The PDK used here is IHP SG13G2 with a modified .lib file: the timing, capacitance and power values were changed, while the .lef, .gds and wire RC files are unchanged. All results below are for the modified .lib, and differ from what the original PDK gives.

[config.mk]
export PLATFORM = ihp-sg13g2
export DESIGN_NAME = mem_port_arbiter
export DESIGN_NICKNAME = d
export VERILOG_FILES = /design/src/rtl/mem_arb_pkg.sv /design/src/rtl/arb_fetch_age.sv /design/src/rtl/mem_port_arbiter.sv
export SDC_FILE = /design/constraint.sdc
export NUM_CORES = 1
export LEC_CHECK = 0
export BUFFER_PORTS_ARGS = -buffer_cell sg13g2_buf_4
export CORE_UTILIZATION = 25
export CTS_CLUSTER_SIZE = 7
export DETAILED_ROUTE_END_ITERATION = 10
export HOLD_SLACK_MARGIN = 0.08
export LIB_FILES = /design/modified/sg13g2_stdcell_typ_1p20V_25C.lib
export PLACE_DENSITY = 0.53
export SLEW_MARGIN = 20
export SYNTH_ARGS = -nofsm -noshare
export SYNTH_HDL_FRONTEND = slang
export SYNTH_SLANG_ARGS = --single-unit
[constraint.sdc]
create_clock -name clk_i -period 3.1 [get_ports clk_i]
set_input_delay 0.31 -clock clk_i [delete_from_list [all_inputs] [get_ports clk_i]]
set_output_delay 0.31 -clock clk_i [all_outputs]
set_load 0.05 [all_outputs]
[src/rtl/mem_arb_pkg.sv]
// Shared types for the unified memory port arbiter.
// FSM states, transaction owner and counter sizing.
package mem_arb_pkg;

    typedef enum logic [1:0] {
        IDLE,
        ISSUE,
        WAIT,
        RESP
    } arb_state_t;

    typedef enum logic {
        OWN_IF,
        OWN_D
    } arb_owner_t;

    // Bits needed to hold the values 0..max_val.
    function automatic int unsigned cnt_w(input int unsigned max_val);
        if (max_val < 2) begin
            return 1;
        end
        return $clog2(max_val + 1);
    endfunction

endpackage

[src/rtl/arb_fetch_age.sv]
// Saturating fetch-age counter for the memory port arbiter.
// Counts consecutive fetch losses; at_max forces the next fetch win.
module arb_fetch_age
    import mem_arb_pkg::*;
#(
    parameter int unsigned MAX_WAIT = 4
) (
    input  logic clk_i,
    input  logic rst_i,
    input  logic inc_i,
    input  logic clr_i,
    output logic at_max_o
);

    localparam int unsigned AW = cnt_w(MAX_WAIT);

    logic [AW-1:0] age_q;
    logic [AW-1:0] age_d;

    assign at_max_o = (age_q == AW'(MAX_WAIT));

    // Clear wins over increment; increment stops at MAX_WAIT.
    always_comb begin
        age_d = age_q;
        if (clr_i) begin
            age_d = '0;
        end else if (inc_i && !at_max_o) begin
            age_d = age_q + AW'(1);
        end
    end

    // Age register.
    always_ff @(posedge clk_i or posedge rst_i) begin
        if (rst_i) begin
            age_q <= '0;
        end else begin
            age_q <= age_d;
        end
    end

endmodule

[src/rtl/mem_port_arbiter.sv]
// Fetch/data arbiter in front of one single-port unified memory.
// Data has priority; a fetch-age counter bounds fetch starvation.
module mem_port_arbiter
    import mem_arb_pkg::*;
#(
    parameter int unsigned ADDR_W   = 32,
    parameter int unsigned DATA_W   = 32,
    parameter int unsigned MEM_LAT  = 1,
    parameter int unsigned MAX_WAIT = 4
) (
    input  logic              clk_i,
    input  logic              rst_i,
    input  logic              if_req_i,
    input  logic [ADDR_W-1:0] if_addr_i,
    output logic              if_gnt_o,
    output logic              if_rvalid_o,
    output logic [DATA_W-1:0] if_rdata_o,
    input  logic              d_req_i,
    input  logic              d_we_i,
    input  logic [ADDR_W-1:0] d_addr_i,
    input  logic [DATA_W-1:0] d_wdata_i,
    output logic              d_gnt_o,
    output logic              d_rvalid_o,
    output logic [DATA_W-1:0] d_rdata_o,
    output logic              mem_en_o,
    output logic              mem_we_o,
    output logic [ADDR_W-1:0] mem_addr_o,
    output logic [DATA_W-1:0] mem_wdata_o,
    input  logic [DATA_W-1:0] mem_rdata_i,
    output logic              busy_o
);

    localparam int unsigned CW = cnt_w(MEM_LAT);

    arb_state_t        state_q;
    arb_state_t        state_d;
    arb_owner_t        owner_q;
    arb_owner_t        owner_d;
    logic              we_q;
    logic              we_d;
    logic [ADDR_W-1:0] addr_q;
    logic [ADDR_W-1:0] addr_d;
    logic [DATA_W-1:0] wdata_q;
    logic [DATA_W-1:0] wdata_d;
    logic [DATA_W-1:0] if_rdata_q;
    logic [DATA_W-1:0] if_rdata_d;
    logic [DATA_W-1:0] d_rdata_q;
    logic [DATA_W-1:0] d_rdata_d;
    logic [CW-1:0]     cnt_q;
    logic [CW-1:0]     cnt_d;

    logic idle;
    logic at_max;
    logic fetch_win;
    logic if_gnt;
    logic d_gnt;
    logic age_inc;
    logic age_clr;

    // Grants only in IDLE; fetch wins alone or once it has aged out.
    assign idle      = (state_q == IDLE) && !rst_i;
    assign fetch_win = if_req_i && (!d_req_i || at_max);
    assign if_gnt    = idle && fetch_win;
    assign d_gnt     = idle && d_req_i && !fetch_win;
    assign age_inc   = idle && if_req_i && d_gnt;
    assign age_clr   = idle && (if_gnt || !if_req_i);

    assign if_gnt_o    = if_gnt;
    assign d_gnt_o     = d_gnt;
    assign mem_addr_o  = addr_q;
    assign mem_wdata_o = wdata_q;
    assign if_rdata_o  = if_rdata_q;
    assign d_rdata_o   = d_rdata_q;

    arb_fetch_age #(
        .MAX_WAIT (MAX_WAIT)
    ) u_age (
        .clk_i    (clk_i),
        .rst_i    (rst_i),
        .inc_i    (age_inc),
        .clr_i    (age_clr),
        .at_max_o (at_max)
    );

    // Next state, capture of the winning request and strobe decode.
    always_comb begin
        state_d     = state_q;
        owner_d     = owner_q;
        we_d        = we_q;
        addr_d      = addr_q;
        wdata_d     = wdata_q;
        cnt_d       = cnt_q;
        if_rdata_d  = if_rdata_q;
        d_rdata_d   = d_rdata_q;
        mem_en_o    = 1'b0;
        mem_we_o    = 1'b0;
        if_rvalid_o = 1'b0;
        d_rvalid_o  = 1'b0;
        busy_o      = 1'b1;
        unique case (state_q)
            IDLE: begin
                busy_o = 1'b0;
                if (if_gnt || d_gnt) begin
                    state_d = ISSUE;
                    owner_d = if_gnt ? OWN_IF : OWN_D;
                    we_d    = d_gnt && d_we_i;
                    addr_d  = (if_gnt ? if_addr_i : d_addr_i) >> 2;
                    wdata_d = d_gnt ? d_wdata_i : '0;
                end
            end
            ISSUE: begin
                mem_en_o = 1'b1;
                mem_we_o = we_q;
                cnt_d    = CW'(MEM_LAT);
                state_d  = WAIT;
            end
            WAIT: begin
                if (cnt_q == CW'(1)) begin
                    state_d = RESP;
                    if (owner_q == OWN_IF) begin
                        if_rdata_d = mem_rdata_i;
                    end else if (!we_q) begin
                        d_rdata_d = mem_rdata_i;
                    end
                end else begin
                    cnt_d = cnt_q - CW'(1);
                end
            end
            RESP: begin
                if_rvalid_o = (owner_q == OWN_IF);
                d_rvalid_o  = (owner_q == OWN_D);
                state_d     = IDLE;
            end
            default: begin
                state_d = IDLE;
            end
        endcase
    end

    // State and datapath registers; reset aborts any access in flight.
    always_ff @(posedge clk_i or posedge rst_i) begin
        if (rst_i) begin
            state_q    <= IDLE;
            owner_q    <= OWN_IF;
            we_q       <= 1'b0;
            addr_q     <= '0;
            wdata_q    <= '0;
            cnt_q      <= '0;
            if_rdata_q <= '0;
            d_rdata_q  <= '0;
        end else begin
            state_q    <= state_d;
            owner_q    <= owner_d;
            we_q       <= we_d;
            addr_q     <= addr_d;
            wdata_q    <= wdata_d;
            cnt_q      <= cnt_d;
            if_rdata_q <= if_rdata_d;
            d_rdata_q  <= d_rdata_d;
        end
    end

endmodule
[ihp-sg13g2_excerpts/config.mk]
# From ihp-sg13g2/config.mk (excerpt)
# A value set with ?= is a default, which the design's own settings replace.
export DONT_USE_CELLS += \
sg13g2_lgcp_1 \
sg13g2_sighold \
sg13g2_slgcp_1 \
sg13g2_dfrbp_2
export IO_PLACER_V ?= Metal2
export IO_PLACER_H ?= Metal3
export MIN_ROUTING_LAYER    ?= Metal2
export MAX_ROUTING_LAYER    ?= Metal5
[ihp-sg13g2_excerpts/tech.lef]
# From ihp-sg13g2/lef/sg13g2_tech.lef (excerpt)
LAYER Metal2
  TYPE ROUTING ;
  DIRECTION VERTICAL ;
  PITCH 0.48 ;
  WIDTH 0.20 ;
END Metal2
LAYER Metal3
  TYPE ROUTING ;
  DIRECTION HORIZONTAL ;
  PITCH 0.42 ;
  WIDTH 0.20 ;
END Metal3
LAYER Metal4
  TYPE ROUTING ;
  DIRECTION VERTICAL ;
  PITCH 0.48 ;
  WIDTH 0.20 ;
END Metal4
LAYER Metal5
  TYPE ROUTING ;
  DIRECTION HORIZONTAL ;
  PITCH 0.42 ;
  WIDTH 0.20 ;
END Metal5
# From ihp-sg13g2/lef/sg13g2_stdcell.lef (excerpt)
SITE CoreSite
  CLASS CORE ;
  SIZE 0.48 BY 3.78 ;
END CoreSite
[ihp-sg13g2_excerpts/setRC.tcl]
# From ihp-sg13g2/setRC.tcl (excerpt)
# Resistance in kohm and capacitance in pF, per um of wire. Final timing uses extracted values instead.
set_layer_rc -layer Metal2 -resistance 2.53519E-03 -capacitance 1.69121E-04
set_layer_rc -layer Metal3 -resistance 1.54329E-03 -capacitance 1.82832E-04
set_layer_rc -layer Metal4 -resistance 6.31424E-04 -capacitance 1.66454E-04
set_layer_rc -layer Metal5 -resistance 6.84051E-04 -capacitance 8.57431E-05
set_wire_rc -signal -resistance 2.07259E-03 -capacitance 1.73072E-04
set_wire_rc -clock -resistance 2.48603E-03 -capacitance 1.44812E-04
[ihp-sg13g2_excerpts/modified/cells.lib]
/* Modified .lib (not the original IHP SG13G2 values) */
/* Excerpt of the modified library that the flow read. Cells: for some kinds of gate, the type with
   the most instances after synthesis of the first run. It also covers part of the worst setup path
   after synthesis of the first run. Some of that path's arcs have their delay table, with only the
   index points near the path's slews and loads. Where several tables fit an arc's edges, the
   slowest sets its delay; tables that set no delay on this path are left out. The other tables are
   samples, cut to their first index points. Everything else is left out. */
/* /design/modified/sg13g2_stdcell_typ_1p20V_25C.lib (modified) */
library (sg13g2_stdcell_typ_1p20V_25C) {
  delay_model : table_lookup;
  capacitive_load_unit (1,pf);
  leakage_power_unit : "1pW";
  time_unit : "1ns";
  voltage_unit : "1V";
  nom_voltage : 1.2;
  power_lut_template (POWER_7x7ds1) {
    variable_1 : input_transition_time;
    variable_2 : total_output_net_capacitance;
  }
  lu_table_template (TIMING_DELAY_7x7ds1) {
    variable_1 : input_net_transition;
    variable_2 : total_output_net_capacitance;
  }
  power_lut_template (passive_POWER_7x1ds1) {
    variable_1 : input_transition_time;
  }
  cell (sg13g2_a221oi_1) {
    area : 14.5152;
    cell_leakage_power : 255.727;
    pin (Y) {
      direction : "output";
      function : "!((A1*A2)+(B1*B2)+C1)";
      max_capacitance : 0.3;
      timing () {
        related_pin : "A1";
        timing_sense : negative_unate;
        timing_type : combinational;
        cell_rise (TIMING_DELAY_7x7ds1) {
          index_1 ("0.0186, 0.0966");
          index_2 ("0.001, 0.0234");
          values ( \
            "0.0811604, 0.233586", \
            "0.102704, 0.256728" \
          );
        }
      }
    }
    pin (A1) {
      direction : "input";
      capacitance : 0.00332254;
    }
    pin (A2) {
      direction : "input";
      capacitance : 0.00336277;
    }
    pin (B1) {
      direction : "input";
      capacitance : 0.00327547;
    }
    pin (B2) {
      direction : "input";
      capacitance : 0.00338306;
    }
    pin (C1) {
      direction : "input";
      capacitance : 0.00319861;
    }
  }
  cell (sg13g2_and2_1) {
    area : 9.072;
    cell_leakage_power : 123.849;
    pin (X) {
      direction : "output";
      function : "(A*B)";
      max_capacitance : 0.3;
      timing () {
        related_pin : "A";
        timing_sense : positive_unate;
        timing_type : combinational;
        cell_rise (TIMING_DELAY_7x7ds1) {
          index_1 ("0.0186, 0.0966, 0.174");
          index_2 ("0.001, 0.0234, 0.039");
          values ( \
            "0.0404415, 0.0824, 0.109059", \
            "0.0600772, 0.102629, 0.129242", \
            "0.0729627, 0.116019, 0.142769" \
          );
        }
      }
    }
    pin (A) {
      direction : "input";
      capacitance : 0.00259341;
    }
    pin (B) {
      direction : "input";
      capacitance : 0.00258684;
    }
  }
  cell (sg13g2_buf_2) {
    area : 9.072;
    pin (X) {
      direction : "output";
      function : "A";
      max_capacitance : 0.6;
      timing () {
        related_pin : "A";
        timing_sense : positive_unate;
        timing_type : combinational;
        cell_fall (TIMING_DELAY_7x7ds1) {
          index_1 ("0.0186, 0.0966");
          index_2 ("0.001, 0.0468");
          values ( \
            "0.0457858, 0.091926", \
            "0.0729965, 0.120112" \
          );
        }
      }
    }
    pin (A) {
      direction : "input";
      capacitance : 0.00238353;
    }
  }
  cell (sg13g2_buf_8) {
    area : 23.5872;
    cell_leakage_power : 1025.18;
    pin (X) {
      direction : "output";
      function : "A";
      max_capacitance : 2.4;
    }
    pin (A) {
      direction : "input";
      capacitance : 0.00779486;
    }
  }
  cell (sg13g2_dfrbpq_1) {
    area : 48.9888;
    cell_leakage_power : 648.355;
    pin (Q) {
      direction : "output";
      function : "IQ";
      max_capacitance : 0.3;
      timing () {
        related_pin : "CLK";
        timing_sense : non_unate;
        timing_type : rising_edge;
        cell_rise (TIMING_DELAY_7x7ds1) {
          index_1 ("0.0186, 0.0966, 0.174");
          index_2 ("0.001, 0.0234");
          values ( \
            "0.178196, 0.252574", \
            "0.221027, 0.29606", \
            "0.250289, 0.325185" \
          );
        }
      }
    }
    pin (CLK) {
      direction : "input";
      capacitance : 0.00290816;
      internal_power () {
        rise_power (passive_POWER_7x1ds1) {
          index_1 ("0.0186, 0.0966");
          values ( \
            "0.0117096, 0.0113001" \
          );
        }
      }
    }
    pin (D) {
      direction : "input";
      capacitance : 0.0014906;
    }
    pin (RESET_B) {
      direction : "input";
      capacitance : 0.00534099;
    }
    ff (IQ,IQN) {
      clear : "RESET_B'";
      clocked_on : "CLK";
      next_state : "D";
    }
  }
  cell (sg13g2_inv_1) {
    area : 5.4432;
    cell_leakage_power : 86.9444;
    pin (Y) {
      direction : "output";
      function : "!(A)";
      max_capacitance : 0.3;
      timing () {
        related_pin : "A";
        timing_sense : negative_unate;
        timing_type : combinational;
        cell_rise (TIMING_DELAY_7x7ds1) {
          index_1 ("0.0186, 0.0966");
          index_2 ("0.039, 0.0648");
          values ( \
            "0.110198, 0.171583", \
            "0.148214, 0.209798" \
          );
        }
      }
    }
    pin (A) {
      direction : "input";
      capacitance : 0.0030395;
    }
  }
  cell (sg13g2_mux2_1) {
    area : 18.144;
    cell_leakage_power : 280.826;
    pin (X) {
      direction : "output";
      function : "(!S*A0)+(S*A1)";
      max_capacitance : 0.3;
      timing () {
        related_pin : "A0";
        timing_sense : positive_unate;
        timing_type : combinational;
        cell_rise (TIMING_DELAY_7x7ds1) {
          index_1 ("0.0186, 0.0966");
          index_2 ("0.001, 0.0234, 0.039");
          values ( \
            "0.0645429, 0.122237, 0.158501", \
            "0.0935559, 0.151521, 0.187865" \
          );
        }
      }
      internal_power () {
        related_pin : "S";
        rise_power (POWER_7x7ds1) {
          index_1 ("0.0186, 0.0966, 0.174");
          index_2 ("0.001, 0.0234, 0.039");
          values ( \
            "0.011346, 0.0118217, 0.0118561", \
            "0.0112318, 0.0116834, 0.0117564", \
            "0.0111928, 0.0115559, 0.0116329" \
          );
        }
      }
    }
    pin (A0) {
      direction : "input";
      capacitance : 0.0025303;
    }
    pin (A1) {
      direction : "input";
      capacitance : 0.002625;
    }
    pin (S) {
      direction : "input";
      capacitance : 0.00459578;
    }
  }
  cell (sg13g2_nand2_1) {
    area : 7.2576;
    cell_leakage_power : 107.244;
    pin (Y) {
      direction : "output";
      function : "!(A*B)";
      max_capacitance : 0.3;
    }
    pin (A) {
      direction : "input";
      capacitance : 0.00320338;
    }
    pin (B) {
      direction : "input";
      capacitance : 0.00330571;
    }
  }
  cell (sg13g2_nand2b_2) {
    area : 14.5152;
    pin (Y) {
      direction : "output";
      function : "!(!A_N*B)";
      max_capacitance : 0.6;
      timing () {
        related_pin : "A_N";
        timing_sense : positive_unate;
        timing_type : combinational;
        cell_fall (TIMING_DELAY_7x7ds1) {
          index_1 ("0.0186, 0.0966, 0.174");
          index_2 ("0.001, 0.0468");
          values ( \
            "0.0724237, 0.16188", \
            "0.105253, 0.194903", \
            "0.127744, 0.218497" \
          );
        }
      }
    }
    pin (A_N) {
      direction : "input";
      capacitance : 0.00244164;
    }
    pin (B) {
      direction : "input";
      capacitance : 0.00623338;
    }
  }
  cell (sg13g2_nor2_1) {
    area : 7.2576;
    cell_leakage_power : 67.9973;
    pin (Y) {
      direction : "output";
      function : "!(A+B)";
      max_capacitance : 0.3;
      timing () {
        related_pin : "A";
        timing_sense : negative_unate;
        timing_type : combinational;
        cell_rise (TIMING_DELAY_7x7ds1) {
          index_1 ("0.0186, 0.0966");
          index_2 ("0.001, 0.0234");
          values ( \
            "0.0276856, 0.114125", \
            "0.043303, 0.134666" \
          );
        }
      }
      internal_power () {
        related_pin : "B";
        rise_power (POWER_7x7ds1) {
          index_1 ("0.0186, 0.0966, 0.174");
          index_2 ("0.001, 0.0234");
          values ( \
            "0.00225438, 0.00267604", \
            "0.00217019, 0.00242041", \
            "0.00232571, 0.00239808" \
          );
        }
      }
    }
    pin (A) {
      direction : "input";
      capacitance : 0.00240214;
    }
    pin (B) {
      direction : "input";
      capacitance : 0.00230606;
    }
  }
  cell (sg13g2_o21ai_1) {
    area : 9.072;
    cell_leakage_power : 214.022;
    pin (Y) {
      direction : "output";
      function : "!((A1+A2)*B1)";
      max_capacitance : 0.3;
      timing () {
        related_pin : "B1";
        timing_sense : negative_unate;
        timing_type : combinational;
        when : "(!A1 * A2)";
        cell_fall (TIMING_DELAY_7x7ds1) {
          index_1 ("0.0186, 0.0966");
          index_2 ("0.001, 0.0234, 0.039");
          values ( \
            "0.0247313, 0.101591, 0.153645", \
            "0.0415681, 0.133573, 0.18641" \
          );
        }
      }
    }
    pin (A1) {
      direction : "input";
      capacitance : 0.00273096;
    }
    pin (A2) {
      direction : "input";
      capacitance : 0.00270589;
    }
    pin (B1) {
      direction : "input";
      capacitance : 0.0025998;
    }
  }
  cell (sg13g2_or2_1) {
    area : 9.072;
    cell_leakage_power : 194.173;
    pin (X) {
      direction : "output";
      function : "(A+B)";
      max_capacitance : 0.3;
      timing () {
        related_pin : "A";
        timing_sense : positive_unate;
        timing_type : combinational;
        cell_rise (TIMING_DELAY_7x7ds1) {
          index_1 ("0.0186, 0.0966");
          index_2 ("0.001, 0.0234");
          values ( \
            "0.0467844, 0.101543", \
            "0.0776302, 0.132823" \
          );
        }
      }
    }
    pin (A) {
      direction : "input";
      capacitance : 0.00229594;
    }
    pin (B) {
      direction : "input";
      capacitance : 0.00213632;
    }
  }
  cell (sg13g2_tielo) {
    area : 7.2576;
    cell_leakage_power : 59.5834;
    pin (L_LO) {
      direction : "output";
      function : "0";
    }
  }
  cell (sg13g2_xor2_1) {
    area : 14.5152;
    cell_leakage_power : 238.414;
    pin (X) {
      direction : "output";
      function : "(A^B)";
      max_capacitance : 0.3;
      timing () {
        related_pin : "A";
        timing_sense : non_unate;
        timing_type : combinational;
        cell_rise (TIMING_DELAY_7x7ds1) {
          index_1 ("0.0186, 0.0966");
          index_2 ("0.001, 0.0234");
          values ( \
            "0.0687097, 0.22308", \
            "0.102187, 0.261807" \
          );
        }
      }
    }
    pin (A) {
      direction : "input";
      capacitance : 0.00540055;
    }
    pin (B) {
      direction : "input";
      capacitance : 0.00482747;
    }
  }
}
# results with the modified .lib
=== Word-level counts from Yosys, hierarchy flattened ===
Cells that the tools add are included.

* Flip-flop bits (word level): 134
* Output and inout bits: 135
* Word-level logic and storage cells: 59

* Multiplexer cells: 15
* Reduce and logical (&&, ||, !) cells: 25
* Eq/ne operators: 6
* Bitwise logic cells: 2
* Add/sub/neg operators: 2

{| class="wikitable"
|+ Operator list
! operator !! number
|-
| 2-to-1 mux 32 bit || 2
|-
| logical AND 1 bit || 10
|-
| one-hot mux 2 bit (4 select lines) || 1
|-
| 2-to-1 mux 1 bit || 7
|-
| 2-to-1 mux 3 bit || 2
|-
| logical NOT 1 bit || 5
|-
| equality test 2 bit (second input constant) || 2
|-
| 2-to-1 mux 2 bit || 2
|-
| AND reduction 2 bit || 2
|-
| AND reduction 4 bit || 1
|-
| nonzero test 2 bit || 2
|-
| adder 3 x 1 -> 3 bit (second input constant) || 1
|-
| equality test 3 bit (second input constant) || 1
|-
| logical OR 1 bit || 3
|-
| AND reduction 3 bit || 1
|-
| equality test 2 x 1 -> 1 bit (second input constant) || 1
|-
| logical NOT 2 bit || 1
|-
| inequality test 2 x 1 -> 1 bit (second input constant) || 1
|-
| inequality test 2 bit (second input constant) || 1
|-
| inverter 1 bit || 2
|-
| one-hot mux 1 bit (2 select lines) || 1
|-
| subtractor 1 bit (second input constant) || 1
|}

=== Depth between registers and ports, before layout ===
Gate-level depths: netlist of the first run.

* Word-level depth: 9
* Gate-level depth with buffers: 8
* Gate-level depth less buffers: 4

=== Modules after synthesis ===
A second synthesis of the first run with hierarchy kept.

* Cell total of the unflattened synthesis: 453
* Area total of the unflattened synthesis: 9991.3 µm²

{| class="wikitable"
|+ By module, submodules not included
! module !! area each (µm²) !! times used !! cells an instance
|-
| mem_port_arbiter || 9731.9 || 1 || 438
|-
| arb_fetch_age || 259.5 || 1 || 15
|}

=== Least setup slack after synthesis of the first run ===
No wires, ideal clock.

* Path type: input to output
* From: in d_req_i
* To: out d_gnt_o
* Path slack: 1.940 ns
* Arrival time: 0.850 ns
* Stages on the path: 8
* Buffers on the path: 4
* Cells stage by stage: buf_4 > nand2b_1 > o21ai_1 > buf_2 > nand2b_2 > buf_8 > buf_8 > inv_1

* Word-level cells in the longest chain between the ends: 5
* Elaborated cells between the ends (all ways): 6

{| class="wikitable"
|+ Ends and longest elaborated chain
! what !! RTL line !! RTL
|-
| start, declared || mem_port_arbiter.sv:18 || <nowiki>input logic d_req_i,</nowiki>
|-
| logical NOT 1 bit || mem_port_arbiter.sv:62 || <nowiki>assign fetch_win = if_req_i && (!d_req_i || at_max);</nowiki>
|-
| logical OR 1 bit || mem_port_arbiter.sv:62 ||
|-
| logical AND 1 bit || mem_port_arbiter.sv:62 ||
|-
| logical NOT 1 bit || mem_port_arbiter.sv:64 || <nowiki>assign d_gnt = idle && d_req_i && !fetch_win;</nowiki>
|-
| logical AND 1 bit * || mem_port_arbiter.sv:64 ||
|-
| end, declared || mem_port_arbiter.sv:22 || <nowiki>output logic d_gnt_o,</nowiki>
|}

Every way passes the cells marked *; elsewhere a longest branch is shown, timed or not.

=== Final worst setup path of the first run ===
* From: reg state_q[1]
* To: reg d_rdata_q[11] (netlist: d_rdata_o[11])

* Word-level cells in the longest chain between the ends: 2

{| class="wikitable"
|+ Ends and longest elaborated chain
! what !! RTL line !! RTL
|-
| start, declared || mem_port_arbiter.sv:35 || <nowiki>arb_state_t state_q;</nowiki>
|-
| start signal, assigned || mem_port_arbiter.sv:152 || <nowiki>state_q <= state_d;</nowiki>
|-
| equality test 2 bit || mem_port_arbiter.sv:100 || <nowiki>unique case (state_q)</nowiki>
|-
| AND reduction 4 bit (no source line) || -- ||
|-
| end signal, assigned || mem_port_arbiter.sv:159 || <nowiki>d_rdata_q <= d_rdata_d;</nowiki>
|-
| end, declared || mem_port_arbiter.sv:47 || <nowiki>logic [DATA_W-1:0] d_rdata_q;</nowiki>
|}

Every way passes these cells.
A chain may end at the register's enable or synchronous reset.

=== Cells and area after synthesis of the first run, for the excerpt's cell types ===
{| class="wikitable"
|+ Cells by type
! cell type !! number !! area of all instances (µm²)
|-
| dfrbpq_1 || 134 || 6564.5
|-
| nor2_1 || 95 || 689.5
|-
| mux2_1 || 64 || 1161.2
|-
| o21ai_1 || 39 || 353.8
|-
| nand2_1 || 38 || 275.8
|-
| inv_1 || 36 || 196.0
|-
| a221oi_1 || 30 || 435.5
|-
| buf_8 || 13 || 306.6
|-
| buf_2 || 12 || 108.9
|-
| and2_1 || 3 || 27.2
|-
| nand2b_2 || 2 || 29.0
|-
| or2_1 || 2 || 18.1
|-
| xor2_1 || 1 || 14.5
|-
| tielo || 1 || 7.3
|-
| types not in the excerpt (12) || 33 || 328.4
|-
| all cells || 503 || 10516.2
|}

=== Worst setup path after synthesis of the first run, arc by arc ===
No wires, ideal clock.

* Path type: input to output
* Arrival at the input port: 0.3100 ns

{| class="wikitable"
|+ Arcs
! cell type !! pins !! edges !! input transition (ns) !! output load (pF) !! arc delay (ns) !! output arrival (ns)
|-
| buf_4 || A -> X || rise -> rise || 0.0000 || 0.0192 || 0.0568 || 0.3668
|-
| nand2b_1 || A_N -> Y || rise -> rise || 0.0268 || 0.0027 || 0.0520 || 0.4188
|-
| o21ai_1 || B1 -> Y || rise -> fall || 0.0222 || 0.0023 || 0.0302 || 0.4490
|-
| buf_2 || A -> X || fall -> fall || 0.0293 || 0.0120 || 0.0607 || 0.5097
|-
| nand2b_2 || A_N -> Y || fall -> fall || 0.0240 || 0.0077 || 0.0877 || 0.5974
|-
| buf_8 || A -> X || fall -> fall || 0.0335 || 0.0332 || 0.0612 || 0.6586
|-
| buf_8 || A -> X || fall -> fall || 0.0213 || 0.0260 || 0.0548 || 0.7134
|-
| inv_1 || A -> Y || fall -> rise || 0.0190 || 0.0500 || 0.1366 || 0.8500
|}

* Arrival time: 0.8500 ns
* Data required time: 2.7900 ns
* Path slack: 1.9400 ns

# results with the modified .lib
==> flow_summary.json, run 1 <==
{
  "ff_latch_area_mm2": 0.00656,
  "multi_input_area_mm2": 0.00319,
  "cts_root_buffer": "buf_8",
  "yosysWarnings": 1,
  "die_y_um": 240,
  "hp-class": "in -> reg",
  "synth.distinct_cells": 26,
  "wl_per_cell_um": 31.3,
  "ant_nets": 0,
  "critical_path_required_ns": 3.22,
  "violations": "max-fanout violations",
  "drive_gt1_share_pct": 37.5,
  "setup_viol": 0,
  "die_area_mm2": 0.0576,
  "grt_pass1_vias": 5244,
  "antennaDiodeCount": 0,
  "hold_slack_ns": 0.204,
  "routabilityCongestion": 0.571,
  "syn_inst": 503,
  "holdBufCountCts": 0,
  "core-area_mm2": 0.0410,
  "drv_fanout": 1,
  "gr-total-overflow": 0,
  "maxCapViolations": 0,
  "place_hpwl_um": 21000,
  "htreeDepth": 5,
  "taps": 0,
  "ctsResizeCount": 0,
  "drc": 0,
  "crit_fanout": 8,
  "synth_seq_cells": 134,
  "powerDensity_mw_per_mm2": 580,
  "ctsLongestPathBuffers": 3,
  "rsz0062_at_grt": "false",
  "synth.avg_cell_area_um2": 20.9,
  "vias": 4498,
  "area_delta_synth_final_pct": 49.4,
  "n_fill_cell": 2561,
  "routed_wl_um": 26200,
  "postPlaceCellArea_mm2": 0.0142,
  "synth_top_area_share_pct": 62.4,
  "postLayoutCellArea_mm2": 0.0157,
  "numCtsBuffers": 49,
  "drv_slew": 0,
  "row_count": 53,
  "clk_latency_ns": 0.25,
  "worstSetupPathType": "reg -> reg",
  "start_util_pct": 25.7,
  "max_freq_mhz": 673,
  "drt-vias-per-instance": 5.37,
  "worstSetupEndpointType": "flip-flop",
  "cp-start-kind": "flip-flop",
  "antenna_found_initial": 0,
  "ys_top_cells_by_area": "dfrbpq_1, mux2_1, nor2_1",
  "io_pins": 268,
  "relSlewSlack_pct": 83.4,
  "finalHoldViolations": 0,
  "die_w_um": 240,
  "fin_nets": 967,
  "tritoncts": "built",
  "synth_largest_area_cell": "dfrbpq_1",
  "post-route-period-util_pct": 47.9,
  "first_iter_violations": 210,
  "firstDrtPassIters": 4,
  "syn-cell-area_mm2": 0.0105,
  "clk_pin_slew_ns": 0.02,
  "worst_pin_slew_ns": 0.417,
  "cts_setup_buffers": 0,
  "cts.sink_count": 134,
  "track_usage_pct": 6.11,
  "synth-seq-area-share_pct": 62.4,
  "outcome": "finished, violations left",
  "p_leak_uw": 1.85,
  "arrival_ns": 1.60,
  "irDropWorstVdd_uv": 9860,
  "grt_first_pass_wirelength_um": 39600,
  "grt_max_degree": 17,
  "fin_crit_ns": 1.49,
  "port_buffers": 261,
  "fin_skew_ns": 0.00518,
  "fin_setup_tns_ns": 0
}
metal layers:
metal / global-route usage (%) / up-vias / routed length [um]
Metal1: - / 2450 / -
Metal2: 14.0 / 2032 / 13300
Metal3: 10.7 / 16 / 12800
Metal4: 0 / 0 / 107
Metal5: 0 / - / 0
registers in the layout, indices dropped and copies added (netlist names):
| register | flops |
|---|---|
| we_q | 1 |
| state_q | 2 |
| if_rdata_o | 32 |
| u_age.age_q | 3 |
| cnt_q | 1 |
| mem_wdata_o | 32 |
| owner_q | 1 |
| d_rdata_o | 32 |
| mem_addr_o | 30 |
cells by family (layout without fill, tap and decap cells):
group                     after synthesis  after routing  share of synthesized area [%]
xor gates and xnor gates                1              1                          0.138
other                                   1              2                         0.0690
buffers and inverters                  77            411                           7.19
and+or+nand+nor                       156            156                           11.5
muxes                                  64             64                           11.0
DFF                                   134            134                           62.4
AOI/OAI and AO/OA                      70             70                           7.61
cell usage after synthesis:
master and count:
dfrbpq_1 134, nor2_1 95, mux2_1 64, o21ai_1 39
nand2_1 38, inv_1 36, a221oi_1 30, buf_8 13
buf_1 12, buf_2 12, buf_4 4, nand2b_1 4
and2_1 3, nor2b_1 3, and3_1 2, nand2b_2 2
nand4_1 2, or2_1 2, a22oi_1 1, nand3b_1 1
nor2_2 1, nor3_1 1, nor3_2 1, or3_1 1
tielo 1, xor2_1 1
layout make-up:
class | instances | area share, %
clock buffer | 49 | 9.57
tie | 2 | 0.0924
timing repair buffer | 320 | 26.8
inverter | 36 | 1.25
clock inverter | 6 | 0.208
multi-input combinational | 291 | 20.3
sequential | 134 | 41.8
cell usage in the layout, fill, tap and decap left out:
cell type / n
a221oi_1: 30
a22oi_1: 1
and2_1: 3
and3_1: 2
buf_1: 59
buf_16: 16
buf_4: 261
buf_8: 33
dfrbpq_1: 134
inv_1: 42
mux2_1: 64
nand2_1: 38
nand2b_1: 4
nand2b_2: 2
nand3b_1: 1
nand4_1: 2
nor2_1: 95
nor2_2: 1
nor2b_1: 3
nor3_1: 1
nor3_2: 1
o21ai_1: 39
or2_1: 2
or3_1: 1
tielo: 2
xor2_1: 1
worst max-delay path: stages, from the launching register on:
cell and delay, ns:
dfrbpq_1 0.28, nand3b_1 0.15, nor3_1 0.34, buf_1 0.23, buf_1 0.18, mux2_1 0.16
per-stage QoR:
step	cells	setup slack, ns	util (%)	total power (uW)
after CTS	838	1.57	38.4	9210
after global placement	783	1.61	34.6	7290
after floorplan	504	0.432	-	6180
after global routing	838	1.46	38.4	9510
final	838	1.61	38.4	9110
after detailed placement	783	1.56	34.6	7290
worst paths after layout:
| path | from | endpoint | slack (ns) | cells past startpoint |
|---|---|---|---|---|
| setup / recovery | state_q[1] | d_rdata_o[11] | 1.61 | 5 |
| hold / removal | d_wdata_i[0] | mem_wdata_o[0] | 0.20 | 3 |
| setup reg to reg | state_q[1] | d_rdata_o[11] | 1.61 | 5 |
| hold reg to reg | mem_wdata_o[26] | mem_wdata_o[26] | 0.30 | 2 |
| max in group asynchronous | rst_i | d_rdata_o[13] | 2.04 | 6 |
| min in group asynchronous | rst_i | we_q | 0.33 | 2 |
power by group:
group | total [uW] | switching (uW) | internal, uW
Clock | 1890 | 630 | 1250
Combinational | 3250 | 1990 | 1260
Sequential | 3970 | 293 | 3680
Power figures use the tool's default switching activity.
==> run 2: changes to the inputs <==
ABC_AREA = 1   (was default)
PLACE_DENSITY = 0.54   (was 0.53)
clock period = 1.2 ns   (was 3.1 ns; I/O delays follow)
# results with the modified .lib
==> run 2 against run 1 <==
- critical endpoint is now d_gnt_o
- largest cell class unchanged
- the flow still finishes with violations (max-fanout violations)
- cell count rose by 44%
- clock skew rose by 0.0034 ns
- non-clock buffer count rose by 149
- wire length rose by 21%
- largest power group unchanged
- sequential power rose to 2.5 times the previous value
- highest routed layer unchanged
==> flow_summary.json, run 2 <==
{
  "cp_slowest_cell": "dfrbpq_1",
  "numCtsBuffers": 49,
  "row_count": 55,
  "critPathCapture": "d_gnt_o",
  "drc": 0,
  "grt_first_pass_wirelength_um": 48200,
  "htreeDepth": 5,
  "max_freq_mhz": 893,
  "ys_top_cells_by_area": "dfrbpq_1, nor2_1, inv_1",
  "crit_fanout": 8,
  "hold_slack_ns": 0.0886,
  "taps": 0,
  "synthTopCellsByCount": "nor2_1, inv_1, dfrbpq_1",
  "relSlewSlack_pct": 92.7,
  "cp-start-kind": "flip-flop",
  "r2r_start": "state_q[0]",
  "drv_fanout": 1,
  "top_layer_used": "Metal4",
  "synth_seq_cells": 134,
  "port_buffers": 261,
  "worstSetupPathType": "reg -> out",
  "fin_nets": 1338,
  "drive_gt1_share_pct": 28.0,
  "syn_inst": 730,
  "clk_pin_slew_ns": 0.02,
  "r2r_cells": 10,
  "first_iter_violations": 191,
  "synth_largest_area_cell": "dfrbpq_1",
  "worstSetupEndpointType": "output port",
  "synthMostInstantiatedCell": "nor2_1",
  "final_common_cell": "buf_4",
  "cp-startpoint": "state_q[0]",
  "core-area_mm2": 0.0440,
  "antenna_found_initial": 0,
  "drv_slew": 0,
  "metal4_length_um": 222,
  "synth.avg_cell_area_um2": 15.4,
  "track_usage_pct": 6.89,
  "ctsLongestPathBuffers": 3,
  "outcome": "finished, violations left",
  "finalHoldViolations": 0,
  "ant_nets": 0,
  "crit_buf_inv": 4,
  "cp.depth": 8,
  "rrSetupSlack_ns": 0.14,
  "violations": "max-fanout violations",
  "fin_skew_ns": 0.00861,
  "post-route-period-util_pct": 93.4,
  "syn-cell-area_mm2": 0.0113,
  "routed_wl_um": 31600,
  "synth-seq-area-share_pct": 58.3,
  "die_area_mm2": 0.0611,
  "hp-class": "in -> reg",
  "cp_top_family": "buffers and inverters",
  "die_w_um": 247,
  "grt_pass1_vias": 6778,
  "clk_latency_ns": 0.26,
  "die_y_um": 247,
  "cts_root_buffer": "buf_8",
  "wl_per_cell_um": 26.1,
  "vias": 6082,
  "arrival_ns": 1.00,
  "rsz0062_at_grt": "true",
  "gr-total-overflow": 0,
  "slowest_delay_ns": 0.20,
  "metal3_length_um": 15200,
  "n_fill_cell": 2676,
  "final_cell_mix": "buf_4, nor2_1, inv_1",
  "irDropWorstVdd_uv": 16700,
  "grt_max_degree": 17,
  "drt-vias-per-instance": 5.03,
  "p_leak_uw": 1.90,
  "io_pins": 268,
  "place_hpwl_um": 24700,
  "fin_setup_tns_ns": 0,
  "powerDensity_mw_per_mm2": 1240,
  "setup_viol": 0,
  "tritoncts": "built",
  "worst_pin_slew_ns": 0.182,
  "maxCapViolations": 0,
  "fin_crit_ns": 1.12,
  "yosysWarnings": 1,
  "r2r_end": "mem_wdata_o[31]",
  "synth.distinct_cells": 22,
  "start_util_pct": 25.6,
  "routabilityCongestion": 0.562,
  "ys.flop_type": "dfrbpq_1",
  "antennaDiodeCount": 0,
  "synth_top_area_share_pct": 58.3,
  "cts.sink_count": 134,
  "critical_path_required_ns": 1.08,
  "area_delta_synth_final_pct": 66.6,
  "path_cells": "nor2_2 > nand2_2 > inv_4 > nand2_2 > nor2_2 > buf_2 > buf_4 > buf_4",
  "metal2_length_um": 16200,
  "firstDrtPassIters": 4
}
run 2: changes by cell type in the layout (fill, tap and decap cells not counted), moves of 61 or more:
cell,change
inv_1,+101
mux2_1,-64
nor2b_1,+61
dlygate4sd3_1,+106
nor2_1,+69
nor3_1,+69
a21oi_1,+67
run 2: worst min-delay path by stage:
stage          depth (start not counted)       startpoint  slack [ns]        endpoint
2_1_floorplan                          2         if_req_i        0.22  u_age.age_q[0]
3_3_place_gp                           3   mem_rdata_i[7]        0.27   if_rdata_o[7]
3_5_place_dp                           3  mem_rdata_i[17]        0.28   d_rdata_o[17]
4_1_cts                                5    if_addr_i[11]        0.08   mem_addr_o[9]
5_1_grt                                4      d_addr_i[4]        0.09   mem_addr_o[2]
6_report                               5     if_addr_i[8]        0.09   mem_addr_o[6]
run 2: power by group:
part | internal, uW | switching (uW) | total [uW]
Sequential | 9290 | 675 | 9970
Clock | 3240 | 1600 | 4840
Combinational | 2910 | 5500 | 8410
Total | 15400 | 7770 | 23200
run 2: tightest hold or removal path: stages:
cell and delay, ns:
buf_4 0.04, inv_1 0.02, nor4_1 0.02, nor3_1 0.07, nor2_1 0.02
run 2: final cells by class:
type / instances / area (um^2) / area share (%)
repair buffers: 469 / 6360 / 33.9
tie cells: 2 / 14.5 / 0.0774
clock buffers: 49 / 1500 / 8.02
flip-flops and latches: 134 / 6570 / 35.0
multi-input cells: 408 / 3480 / 18.5
inverters: 141 / 789 / 4.21
clock inverters: 6 / 32.7 / 0.174
run 2: logic make-up (layout without fill, tap and decap cells):
logic type             count (synthesis)  count (layout)  synth area share (%)
other                                  1               2                0.0645
buffers and inverters                187             665                  10.7
flip-flops                           134             134                  58.3
AND/OR/NAND/NOR                      340             340                  25.4
AO/OA/AOI/OAI                         68              68                  5.48
run 2: through the flow:
step | utilization (%) | cells | worst slack [ns] | instance area [um^2] | total power (uW)
CTS | 42.5 | 1208 | 0.0150 | 18700 | 23400
floorplan | - | 731 | 0.156 | 11300 | 15000
detailed placement | 35.1 | 1046 | 0.109 | 15400 | 18300
global route | 42.6 | 1209 | -0.00296 | 18700 | 24400
global placement | 35.1 | 1046 | 0.123 | 15400 | 18200
finish | 42.6 | 1209 | 0.0798 | 18700 | 23200
run 2: what timing repair did:
item,4_1_cts,5_1_grt
pin swaps,1,3
setup buffers,1,1
cloned,0,0
endpoints found under the setup margin,2,10
hold buffers,106,0
gates resized for setup,4,5
hold endpoints to repair,125,0
run 2: metal layers:
layer   global-route usage (%)  vias to the layer above
Metal5                       0                        -
Metal3                    11.9                       44
Metal4                  0.0569                        0
Metal2                    16.0                     2725
Metal1                       -                     3313
==> run 3: changes to the inputs <==
ABC_AREA = 0   (was 1)
ABC_CLOCK_PERIOD_IN_PS = 1200   (was default)
CORE_MARGIN = 35   (was default)
# results with the modified .lib
==> run 3 against run 2 <==
- the flow still finishes with violations (max-fanout violations)
- design area shrank 3.1%
- sequential power is essentially flat
- first-iteration DRC count grew 4.7%
- combinational power grew 8.4%
- sequential cell count is the same
- clock power grew 0.8%
- utilization grew 1.7 points
- via count shrank 14%
- largest cell class is now non-clock buffers
==> flow_summary.json, run 3 (synthesis results as in run 1) <==
{
  "slowest_delay_ns": 0.22,
  "htreeDepth": 5,
  "post-route-period-util_pct": 91.7,
  "powerDensity_mw_per_mm2": 1340,
  "numCtsBuffers": 49,
  "die_w_um": 275,
  "hp-class": "in -> reg",
  "first_iter_violations": 200,
  "antenna_found_initial": 0,
  "p_leak_uw": 1.80,
  "worst_pin_slew_ns": 0.209,
  "final_util_pct": 44.3,
  "die_area_mm2": 0.0757,
  "fin_nets": 1118,
  "irDropWorstVdd_uv": 16800,
  "grt_max_degree": 17,
  "worstSetupEndpointType": "output port",
  "crit_fanout": 7,
  "taps": 0,
  "clk_pin_slew_ns": 0.02,
  "relSlewSlack_pct": 91.7,
  "path_cells": "nand2b_2 > o21ai_1 > nand2b_2 > buf_8 > inv_2 > buf_8",
  "multi_input_area_mm2": 0.00319,
  "finalNonFillerCells": 989,
  "ctsLongestPathBuffers": 3,
  "fin_setup_tns_ns": 0,
  "area_delta_synth_final_pct": 72.8,
  "row_count": 53,
  "max_freq_mhz": 909,
  "place_hpwl_um": 26200,
  "port_buffers": 261,
  "worstSetupPathType": "reg -> out",
  "drive_gt1_share_pct": 34.3,
  "finalHoldViolations": 0,
  "hp-start": "rst_i",
  "die_y_um": 275,
  "dpl.cell_count": 800,
  "pre_cts_ws_ns": 0.142,
  "violations": "max-fanout violations",
  "arrival_ns": 0.98,
  "routed_wl_um": 33600,
  "gr-total-overflow": 0,
  "start_util_pct": 25.6,
  "rsz0062_at_grt": "false",
  "cts.sink_count": 134,
  "ff_latch_area_mm2": 0.00657,
  "routabilityCongestion": 0.593,
  "drv_fanout": 1,
  "vias": 5225,
  "fin_crit_ns": 1.10,
  "r2r_start": "state_q[1]",
  "cts_root_buffer": "buf_8",
  "clk_latency_ns": 0.25,
  "tritoncts": "built",
  "io_pins": 268,
  "critical_path_required_ns": 1.08,
  "drv_slew": 0,
  "fin_ws_ns": 0.0999,
  "drc": 0,
  "cp-startpoint": "u_age.age_q[1]",
  "fin_skew_ns": 0.00639,
  "wl_per_cell_um": 34.0,
  "grt_first_pass_wirelength_um": 48600,
  "n_fill_cell": 2332,
  "cp_top_family": "simple AND/OR/NAND/NOR gates",
  "core-area_mm2": 0.0411,
  "crit_buf_inv": 3,
  "drt-vias-per-instance": 5.28,
  "firstDrtPassIters": 4,
  "cp-start-kind": "flip-flop",
  "ant_nets": 0,
  "outcome": "finished, violations left",
  "grt_pass1_vias": 5898,
  "track_usage_pct": 5.84,
  "final_cell_mix": "buf_4, dfrbpq_1, dlygate4sd3_1",
  "cp_slowest_cell": "dfrbpq_2",
  "setup_viol": 0,
  "final_common_cell": "buf_4",
  "maxCapViolations": 0,
  "antennaDiodeCount": 0
}
run 3: cell types whose count changed in the layout (fill, tap and decap cells not counted), moves of 36 or more:
cell     previous run  this run
inv_1             143        40
nor3_1             70         1
nor2b_1            64         3
mux2_1              0        64
o21ai_1             1        39
nor2_1            164        95
a21oi_1            67         0
nand2_1             2        38
run 3: final timing paths:
check	endpoint	slack, ns	cells past startpoint
worst max register to register	u_age.age_q[0]	0.14	4
min in group asynchronous	if_rdata_o[22]	0.17	3
worst min-delay path	owner_q	0.12	5
worst min register to register	mem_wdata_o[0]	0.30	2
max in group asynchronous	d_rdata_o[7]	0.71	4
worst max-delay path	d_gnt_o	0.1	6
run 3: where the power goes:
part	switching, uW	total, uW	internal, uW
Clock	1630	4880	3240
Sequential	771	10300	9510
Combinational	5510	9120	3620
run 3: what timing repair did:
| item | in CTS | in global routing |
|---|---|---|
| hold endpoints to repair | 131 | 0 |
| pin swaps | 1 | 2 |
| endpoints found under the setup margin | 1 | 2 |
| hold buffers | 129 | 0 |
| setup buffers | 3 | 3 |
| resized for setup | 1 | 5 |
run 3: worst min-delay path, delay by kind of cell:
| family | cells | cell delay (ns) |
|---|---|---|
| buffers and inverters | 1 | 0.06 |
| AND/OR/NAND/NOR | 4 | 0.15 |
run 3: area by class of cell:
| type | count | area share [%] |
|---|---|---|
| repair buffers | 471 | 36.7 |
| inverters | 36 | 1.12 |
| clock buffers | 49 | 8.28 |
| clock inverters | 6 | 0.180 |
| tie cells | 2 | 0.0799 |
| multi-input cells | 291 | 17.5 |
| flip-flops and latches | 134 | 36.1 |
run 3: routing by layer:
metal | up-vias | GRT usage [%] | wire (um)
Metal2 | 2428 | 13.7 | 17400
Metal4 | 0 | 0 | 300
Metal3 | 40 | 10.0 | 15900
Metal1 | 2757 | - | -
Metal5 | - | 0 | 0
run 3: through the flow:
step,power (uW),hold slack [ns],instance area [um^2]
finish,24300,0.116,18200
CTS,24500,0.0983,18100
detailed placement,19300,0.268,14500
global route,25300,0.125,18200
global placement,19300,0.268,14500
floorplan,15900,0.219,10500
